**src/rtl/seq_sub64.sv**
```systemverilog
// Multi-cycle subtractor: diff = a - b - bIn computed as a + ~b + ~bIn, CHUNK bits per clock, LSB first.
// Define SEQ_SUB_FLAGS_EN to add registered zero/neg/ovf result flags.
module seq_sub64 #(
  parameter int WIDTH = 64,
  parameter int CHUNK = 16
) (
  input  logic             clk,
  input  logic             rst,
  input  logic             in_valid,
  output logic             in_ready,
  input  logic [WIDTH-1:0] a,
  input  logic [WIDTH-1:0] b,
  input  logic             bIn,
  output logic             out_valid,
  input  logic             out_ready,
  output logic [WIDTH-1:0] diff,
  output logic             bOut
`ifdef SEQ_SUB_FLAGS_EN
  ,
  output logic             zero,
  output logic             neg,
  output logic             ovf
`endif
);

  localparam int N  = WIDTH / CHUNK;
  localparam int IW = (N > 1) ? $clog2(N) : 1;
  localparam logic [IW-1:0] LAST = IW'(N - 1);

  typedef enum logic [1:0] {IDLE, RUN, DONE} state_t;

  state_t           state;
  logic [WIDTH-1:0] a_r;
  logic [WIDTH-1:0] b_n;
  logic             carry;
  logic [IW-1:0]    idx;

  logic [CHUNK-1:0] a_chunk;
  logic [CHUNK-1:0] b_chunk;
  logic [CHUNK:0]   sum;
  logic [WIDTH-1:0] diff_nx;

  // Only one CHUNK-wide adder; the inter-chunk carry lives in a register.
  always_comb begin
    a_chunk = a_r[idx*CHUNK +: CHUNK];
    b_chunk = b_n[idx*CHUNK +: CHUNK];
    sum     = {1'b0, a_chunk} + {1'b0, b_chunk} + {{CHUNK{1'b0}}, carry};
    diff_nx = diff;
    diff_nx[idx*CHUNK +: CHUNK] = sum[CHUNK-1:0];
  end

  always_ff @(posedge clk) begin
    if (rst) begin
      state     <= IDLE;
      in_ready  <= 1'b1;
      out_valid <= 1'b0;
      diff      <= '0;
      bOut      <= 1'b0;
      a_r       <= '0;
      b_n       <= '0;
      carry     <= 1'b0;
      idx       <= '0;
`ifdef SEQ_SUB_FLAGS_EN
      zero      <= 1'b0;
      neg       <= 1'b0;
      ovf       <= 1'b0;
`endif
    end else begin
      case (state)
        IDLE: begin
          if (in_valid) begin
            a_r      <= a;
            b_n      <= ~b;
            carry    <= ~bIn;
            idx      <= '0;
            in_ready <= 1'b0;
            state    <= RUN;
          end
        end
        RUN: begin
          diff  <= diff_nx;
          carry <= sum[CHUNK];
          if (idx == LAST) begin
            // A final carry of 0 means the subtraction borrowed.
            bOut      <= ~sum[CHUNK];
            out_valid <= 1'b1;
            state     <= DONE;
`ifdef SEQ_SUB_FLAGS_EN
            zero      <= (diff_nx == '0);
            neg       <= diff_nx[WIDTH-1];
            ovf       <= (a_r[WIDTH-1] == b_n[WIDTH-1]) &&
                         (diff_nx[WIDTH-1] != a_r[WIDTH-1]);
`endif
          end else begin
            idx <= idx + 1'b1;
          end
        end
        DONE: begin
          if (out_ready) begin
            out_valid <= 1'b0;
            in_ready  <= 1'b1;
            state     <= IDLE;
          end
        end
        default: begin
          state     <= IDLE;
          in_ready  <= 1'b1;
          out_valid <= 1'b0;
        end
      endcase
    end
  end

endmodule

```
**config.mk**
```make
export PLATFORM = ihp-sg13g2
export DESIGN_NAME = seq_sub64
export DESIGN_NICKNAME = d
export VERILOG_FILES = /design/src/rtl/seq_sub64.sv
export SDC_FILE = /design/constraint.sdc
export NUM_CORES = 1
export LEC_CHECK = 0
export BUFFER_PORTS_ARGS = -buffer_cell sg13g2_buf_2
export CAP_MARGIN = 20
export CORE_MARGIN = 20
export CORE_UTILIZATION = 57
export CTS_CLUSTER_DIAMETER = 40
export DETAILED_ROUTE_END_ITERATION = 7
export PLACE_DENSITY = 0.87
export SYNTH_ARGS = -nofsm -noshare
export SYNTH_HDL_FRONTEND = slang
export SYNTH_SLANG_ARGS = --single-unit
```
**constraint.sdc**
```tcl
create_clock -name clk -period 2.6 [get_ports clk]
set_input_delay 0.52 -clock clk [delete_from_list [all_inputs] [get_ports clk]]
set_output_delay 0.52 -clock clk [all_outputs]
set_load 0.02 [all_outputs]
```
# Word-level counts from Yosys, hierarchy flattened
# Cells that the tools add are included.
# W data, S select, Z words.
# op_classes
n_addsub,4
mul,0
n_div,0
order_cmp,0
eq_ne,7
shifts,4
muxes,16
bitwise,5
reduce_logical,9
# op_table
cell,count
$shiftx A64 B7 Y16,2
$bwmux W64,1
$not A64 Y64,1
$shift A16 B34 Y64 const A,1
$shiftx A16 B34 Y64,1
$neg A6 Y34,1
$add A16 B16 Y17,1
$add A17 B1 Y17,1
$reduce_and A3 Y1,4
$mux W2,5
$ne A2 B2 Y1 const B,4
$pmux W1 S3,2
$pmux W2 S3,1
$reduce_and A2 Y1,3
$mux W1,5
$eq A2 B2 Y1 const B,2
$not A1 Y1,4
$pmux W2 S2,1
$add A2 B1 Y2 const B,1
$eq A2 B1 Y1 const B,1
$logic_not A2 Y1,1
$pmux W1 S2,1
$reduce_bool A2 Y1,1
# word_totals
regBits,200
latchBits,0
ram_bits,0
mem_bits_ro,0
in_bits,133
output_inout_bits,67
elab_cells,54
n_memories,0

# Depth between registers and ports, before layout
# Gate-level depths: netlist of run 1.
# logic_depth
depth_word,5
ltp_mapped,15
mapped_depth_nobuf,9

# Worst setup path after synthesis of run 1
# No wires, ideal clock.
# synth_path
path_type,register to register
from,register idx[0]
to,register diff[57]
setup_ns,0.125
arrival_time_ns,1.704
required_ns,2.475
slack_ns,0.772
path_stages_with_launch,13
n_path_buf,3
synth_period_minus_slack_ns,1.828
cell_sequence,dfrbpq_1 buf_16 mux4_1 o21ai_1 nand3_1 a221oi_1 buf_4 a22oi_1 nor3_2 buf_8 xor2_1 nand2_1 a21oi_2
# synth_via
elab_chain_len,5
elab_cells_between_ends,8
cone_classes,add/sub (3); shift (4); mux (1)
# synth_lines
element,line,source
from (decl),36,logic [IW-1:0] idx;
from (signal assigned),95,idx <= idx + 1'b1;
$shiftx A64 B7 Y16 (on tied branches),"45, 46",
$add A16 B16 Y17,47,"sum = {1'b0, a_chunk} + {1'b0, b_chunk} + {{CHUNK{1'b0}}, carry};"
$add A17 B1 Y17,47,
$shiftx A16 B34 Y64,49,diff_nx[idx*CHUNK +: CHUNK] = sum[CHUNK-1:0];
$bwmux W64 (*),49,
to (signal assigned),81,diff <= diff_nx;
to (decl),16,"output logic [WIDTH-1:0] diff,"
# Every way passes the cells marked *; elsewhere a longest branch is shown, timed or not.
# A chain may end at the register's enable or synchronous reset.

# Final worst setup path of run 1
# layout_path
from,register idx[0]
to,register diff[30]
# Same word-level chain as after synthesis.

==> summary.md, run 1 <==
| Metric | Value |
|---|---|
| Vias in the first global route | between 9k and 10k |
| Compound-gate portion of the synthesized area | 12.9% |
| Worst-margin pin slew | 453 ps |
| Pwr/cell area | around 330 nW/um2 |
| GPL Wtd Cong | 0.558 |
| Post-synthesis cell type count | 31 |
| CTS H-tree lvls | 5 |
| Area Growth Syn to Fin | 25.7% |
| IO buf count | roughly 200 |
| Clk buf depth | 3 |
| Skew final | between 9 and 10 ps |
| Initial antenna violation count | 0 |
| Clock latency on the worst-skew pair | approximately 380 ps |
| CP Max Fanout | 7 |
| DR vias | 9562 |
| Xor/xnor share of the synthesized area | 2.15% |
| Share of cells above drive strength 1 | roughly 16% |
| Die Span Y | 222 um |
| Syn Area/Cell | 16.4 um2 |
| DR vias/cell | roughly 5.9 |
| Final Hold Vio Count | 0 |
| Final Setup Violations | 0 |
| Setup TNS Final | 0 ps |
| Worst hold path class | reg -> reg |
| Root buffer cell | buf_8 |
| Hold Buf Count CTS | 0 |
| DRC | 0 |
| Crit path kind | reg -> reg |
| Max-fanout violation count | 1 |
| Worst Path Arrival | between 2000 and 3000 ps |
| RSZ-0062 raised after global routing | false |
| #FFs+latches synth | 200 |
| Core region area | between 30000 and 40000 um2 |
| Static leakage | 689 nW |
| Sequential-to-total area share from yosys stat | between 50% and 60% |
| TritonCTS Buffers | 49 |
| CP Cell Sequence | buf_1 -> mux4_1 -> xnor2_1 -> nor4_1 -> o21ai_1 -> a21o_1 -> o21ai_1 -> a21oi_1 -> nor3_1 -> nor3_1 |
| Tot GR Track Use | between 10% and 20% |
| Tap Count | 0 |
| Simple-Gate Fraction of Synth Area | about 22% |
| Diodes inserted | 0 |
| Worst Setup Start Kind | flip-flop |
| Post-DP HPWL | roughly 35000 um |
| CP peak stage delay | 380 ps |
| Pin count of the biggest net entering global routing | 17 |
| Required @ worst endpoint | around 2900 ps |
| Mux cell area share after synthesis | 6.44% |
| Mapped Cells | about 1.2k |
| Hold slack | approximately 300 ps |
| Synthesized area | ~19000 um2 |
| Synth warn | 1 |
| Drt pass-1 iters | 4 |
| Drt total wl | 44400 um |
| Max cap viols | 0 |
| IO Pins | 200 |
| DRT iter0 DRCs | 575 |
| Slew Viols, Final | 0 |
| Grt total ovfl | 0 |
| Post-DRT Antenna Nets | 0 |
| Drt wl/cell | 27.2 um |
| Final Cycle Share | a little over nine tenths |
| Status | finished with violations |
| Fin crit period | around 2400 ps |
| CTS tree | built |
| First-pass GRT wire length | ~67000 um |
| Crit path max-delay cell type | mux4_1 |
| Largest family of logic cells by synthesized area | simple AND/OR/NAND/NOR gates |
| Type of destination of the critical path | flip-flop |
| Peak supply drop | around 6.2 mV |
| Die X-Extent | 222 um |
| Layout Nets | around 1.8k |
| Die area | ~49000 um2 |
| Worst-path clk slew | ~40 ps |
| Slew HR | between 80% and 90% |
| CTS sink cnt | 200 |
| Rows | 47 |
| Initial core utilization | between 50% and 60% |
| Setup Fix Bufs, Post-CTS | 0 |
| Resize count post-CTS | 0 |
| Achievable Freq | 409 MHz |
| Failing checks | max-fanout violations |
-- report_power, final --
part	switching, W	total (W)	internal [W]
Sequential	0.0000647	0.00440	0.00434
Combinational	0.000408	0.000678	0.000270
Clock	0.000949	0.00279	0.00184
-- Yosys cell counts, drive strengths merged --
| library cell | number | share of area [%] |
|---|---|---|
| nand2 | 224 | 8.6 |
| dfrbpq | 200 | 52 |
| a21oi | 199 | 9.6 |
| nor2 | 174 | 6.7 |
| buf | 104 | 4.8 |
| nor3 | 47 | 2.5 |
| o21ai | 36 | 1.7 |
| mux4 | 32 | 6.4 |
| nand3 | 24 | 1.1 |
| xnor2 | 23 | 1.8 |
| inv | 13 | 0.37 |
| a22oi | 11 | 0.63 |
| and2 | 10 | 0.48 |
| a221oi | 8 | 0.61 |
| or2 | 8 | 0.38 |
| or3 | 8 | 0.54 |
| nand3b | 6 | 0.40 |
| a21o | 5 | 0.34 |
| and3 | 5 | 0.34 |
| nand2b | 5 | 0.24 |
| nor2b | 5 | 0.24 |
| xor2 | 5 | 0.38 |
| nor4 | 1 | 0.057 |
| tiehi | 1 | 0.038 |
-- through the flow --
| step | cell area, um2 | total power [W] | worst slack, ps | cells | util, % |
|---|---|---|---|---|---|
| 6_report | 23800 | 0.00787 | 153 | 1633 | 73.7 |
| 4_1_cts | 23800 | 0.00786 | 239 | 1633 | 73.7 |
| 3_3_place_gp | 22300 | 0.00507 | 371 | 1576 | 68.9 |
| 2_1_floorplan | 20400 | 0.00485 | 772 | 1353 | - |
| 3_5_place_dp | 22300 | 0.00509 | 299 | 1576 | 68.9 |
| 5_1_grt | 23800 | 0.00807 | 24.6 | 1633 | 73.7 |
-- layer usage --
metal / vias to the layer above / global-route usage [%] / wire [um]
Metal1: 4852 / - / -
Metal2: 4405 / 29.7 / 22800
Metal3: 297 / 18.8 / 19600
Metal4: 8 / 0.440 / 1900
Metal5: - / 0 / 81
-- cells in the final DEF, fill, tap and decap left out, drive strengths merged, types with 6 or more instances in the layout --
cell / n
buf: 376
nand2: 224
dfrbpq: 200
tiehi: 200
a21oi: 199
nor2: 174
nor3: 47
o21ai: 36
mux4: 32
nand3: 24
xnor2: 23
inv: 21
a22oi: 11
and2: 10
or2: 8
a221oi: 8
or3: 8
nand3b: 6
-- path summary, 6_finish.rpt --
check                           startpoint        to  slack (ps)  depth (start not counted)
worst max-delay path                idx[0]  diff[30]         150                         10
worst min-delay path              diff[53]  diff[53]         300                          2
worst max register to register      idx[0]  diff[30]         150                         10
worst min register to register    diff[53]  diff[53]         300                          2
-- registers in the layout, indices dropped and copies added, names as in the netlist --
| register | flops |
|---|---|
| a_r | 64 |
| bOut | 1 |
| b_n | 64 |
| carry | 1 |
| diff | 64 |
| idx | 2 |
| in_ready | 1 |
| out_valid | 1 |
| state | 2 |
-- logic make-up after synthesis --
logic type / count (synthesis)
and+or+nand+nor: 517
AOI/OAI and AO/OA: 259
DFF: 200
buffers and inverters: 117
muxes: 32
xor gates and xnor gates: 28
other: 1
-- final cells by class --
cell class	instances	area [um2]
inverter	13	70.8
clock buffer	49	1500
timing repair buffer	327	2790
tie	200	1450
clock inverter	8	43.5
fill	1368	8510
sequential	200	9800
multi-input combinational	836	8150
-- worst max-delay path, delay by kind of cell (launching register included) --
kind	cells	cell delay (ps)
buffers and inverters	1	270
muxes	1	380
and+or+nand+nor	3	510
DFF	1	340
AOI/OAI and AO/OA	4	620
xor gates and xnor gates	1	170
Power figures use the tool's default switching activity.
==> inputs of run 2 (changes only) <==
ABC_AREA = 1   (was not set)
CORE_ASPECT_RATIO = 1.4   (was not set)
CORE_UTILIZATION = 55   (was 57)
PLACE_DENSITY = 0.86   (was 0.87)
==> run 2 against run 1 <==
Net effect:
- non-clock buffer count decreased by 13
- synthesized area down 11%
- the flow still finishes with violations (max-fanout violations)
- clock power is 2% lower
- register-to-register slack better by 20 ps
- core utilization decreased by 1.2 points
- total power up 1.6%
- global-route usage decreased by 0.66 points
- sequential cell count did not move
- hold slack got worse by 19 ps
- synthesized cell count decreased by 13%
- final cell count shrank 8.1%
==> summary.md, run 2 <==
| Metric | Value |
|---|---|
| Die X-Extent | around 190 um |
| Final Setup Violations | 0 |
| Synthesized area | between 15000 and 20000 um2 |
| Required @ worst endpoint | about 2800 ps |
| DR vias/cell | around 5.8 |
| Sequential Power Share | around 56% |
| Worst r2r src | idx[0] |
| Max cap viols | 0 |
| #FFs+latches synth | 200 |
| First-pass GRT wire length | 59300 um |
| Pin count of the biggest net entering global routing | 17 |
| CP peak stage delay | between 200 and 250 ps |
| Diodes inserted | 0 |
| Hold_sp | b[13] |
| Die area | approximately 47000 um2 |
| Worst-path clk slew | roughly 30 ps |
| Skew final | slightly above 8 ps |
| Vias in the first global route | about 8.5k |
| Root buffer cell | buf_8 |
| Crit path kind | reg -> reg |
| Cell taking the most area after synthesis | dfrbpq_1 |
| Post-DP HPWL | between 30000 and 40000 um |
| Hold Buf Count CTS | 0 |
| Cell mode on critical path | nand2_2 |
| Max-fanout violation count | 1 |
| Crit path launch | idx[0] |
| Area Growth Syn to Fin | 29.6% |
| Tot GR Track Use | a little under an eighth |
| Most instantiated cells after synthesis | o21ai_1, a21oi_1, dfrbpq_1 |
| Die Span Y | between 200 and 250 um |
| IO buf count | slightly below 200 |
| Synth warn | 1 |
| Logic gate share of total power | 9.3% |
| Peak supply drop | 18.5 mV |
| CTS sink cnt | 200 |
| Pwr/cell area | approximately 370 nW/um2 |
| DRC | 0 |
| Rows | 54 |
| Slew Viols, Final | 0 |
| Final Hold Vio Count | 0 |
| Internal | ~0.0065 W |
| Worst-margin pin slew | ~380 ps |
| CTS tree | built |
| Core region area | between 30000 and 40000 um2 |
| Post-synth top flop | dfrbpq_1 |
| DR vias | 8662 |
| Drt wl/cell | 26.2 um |
| Clock power share | around a third |
| Setup Fix Bufs, Post-CTS | 0 |
| Sw frac | a little under a fifth |
| Drt pass-1 iters | 5 |
| Drt total wl | roughly 39000 um |
| IO Pins | 200 |
| Most common cell in the netlist | o21ai_1 |
| Total power | 0.00799 W |
| CTS H-tree lvls | 5 |
| Worst Setup Start Kind | flip-flop |
| CP Max Fanout | 7 |
| Synth top area share | 58.0% |
| Syn Area/Cell | between 15 and 20 um2 |
| Most frequent cells in the layout | o21ai_1, a21oi_1, buf_2, tiehi, dfrbpq_1 |
| Clk buf depth | 3 |
| Static leakage | ~670 nW |
| Layout Nets | ~1.6k |
| Worst hold path class | in -> reg |
| Tap Count | 0 |
| Initial antenna violation count | 0 |
| Fin crit period | around 2400 ps |
| Worst Path Arrival | between 2000 and 3000 ps |
| Clock latency on the worst-skew pair | ~370 ps |
| Synth top area cells | dfrbpq_1, o21ai_1, a21oi_1, buf_1, inv_1 |
| TritonCTS Buffers | slightly below 50 |
| Failing checks | max-fanout violations |
| Type of destination of the critical path | flip-flop |
| Largest regs | a_r (64), b_n (64), diff (64) |
| Status | finished with violations |
| Slew HR | 85.0% |
| Commonest non-fill, non-tap cell in the layout | o21ai_1 |
| NetSw | approximately 0.0015 W |
| Crit path max-delay cell type | dfrbpq_2 |
| Post-synthesis cell type count | 27 |
| Share of cells above drive strength 1 | 19.4% |
| Sequential-to-total area share from yosys stat | roughly three fifths |
| Achievable Freq | just over 400 MHz |
| Post-DRT Antenna Nets | 0 |
| Initial core utilization | between 50% and 60% |
| DRT iter0 DRCs | 628 |
| Final Cycle Share | roughly 93% |
| Grt total ovfl | 0 |
| Post-Route Utilization | between 70 and 80% |
| Mapped Cells | around 1.0k |
| GPL Wtd Cong | slightly below 0.6 |
-- run 2: cell types whose count changed after synthesis, moves of 8 or more --
| cell | before | now |
|---|---|---|
| buf_2 | 11 | 0 |
| mux4_1 | 32 | 0 |
| nand2_2 | 0 | 22 |
| nand2_1 | 224 | 65 |
| inv_1 | 13 | 89 |
| a21oi_1 | 197 | 216 |
| nor3_1 | 41 | 1 |
| buf_1 | 85 | 71 |
| a22oi_1 | 11 | 24 |
| nand3_1 | 24 | 9 |
| o21ai_1 | 36 | 218 |
| or3_1 | 8 | 0 |
| nor2_1 | 173 | 25 |
-- run 2: final timing paths --
kind	endpoint	slack, ps	depth (start not counted)
worst max-delay path	diff[63]	170	28
worst min-delay path	b_n[13]	280	2
worst max register to register	diff[63]	170	28
worst min register to register	a_r[5]	290	2
-- run 2: cell type report --
cell class	count	area [um2]
Sequential cell	200	9800
Clock inverter	8	43.5
Fill cell	1345	8300
Timing Repair Buffer	314	2660
Clock buffer	49	1500
Tie cell	200	1450
Multi-Input combinational cell	639	5910
Inverter	91	510
-- run 2: power by group through the flow --
| stage | Sequential [W] | Clock [W] | Combinational [W] |
|---|---|---|---|
| final | 0.00451 | 0.00274 | 0.000743 |
| after global routing | 0.00452 | 0.00289 | 0.000824 |
| after CTS | 0.00451 | 0.00276 | 0.000729 |
| after detailed placement | 0.00454 | 0 | 0.000723 |
| after global placement | 0.00454 | 0 | 0.000701 |
| after floorplan | 0.00452 | 0 | 0.000443 |
-- run 2: what timing repair did --
item	4_1_cts	5_1_grt
endpoints found under the setup margin	0	10
hold endpoints to repair	0	0
gates resized for setup	0	6
-- run 2: cell families after synthesis --
| logic type | share of synthesized area (%) |
|---|---|
| AOI/OAI and AO/OA | 25.9 |
| xor gates and xnor gates | 1.81 |
| buffers and inverters | 6.93 |
| DFF | 58.0 |
| other | 0.0430 |
| and+or+nand+nor | 7.28 |
-- run 2: worst max-delay path: cells and delay by family, from the launching register on --
kind / cells / cell delay [ps]
AO/OA/AOI/OAI: 2 / 270
buffers and inverters: 3 / 270
flip-flops: 1 / 240
AND/OR/NAND/NOR: 21 / 1150
XOR/XNOR: 2 / 390
-- run 2: through the flow --
step	cell area, um2	hold slack (ps)	TNS [ps]	setup slack, ps	instances
floorplan	18300	266	0	526	1207
global placement	20300	277	0	244	1444
detailed placement	20300	282	0	136	1444
CTS	21900	234	0	129	1501
global route	21900	221	-4.10	-4.10	1501
finish	21900	276	0	172	1501
-- run 2: layer usage --
metal	vias up	track usage, %	wire length (um)
Metal3	338	16.6	16700
Metal4	2	0.356	2330
Metal5	-	0	16
Metal1	4408	-	-
Metal2	3914	29.6	20400
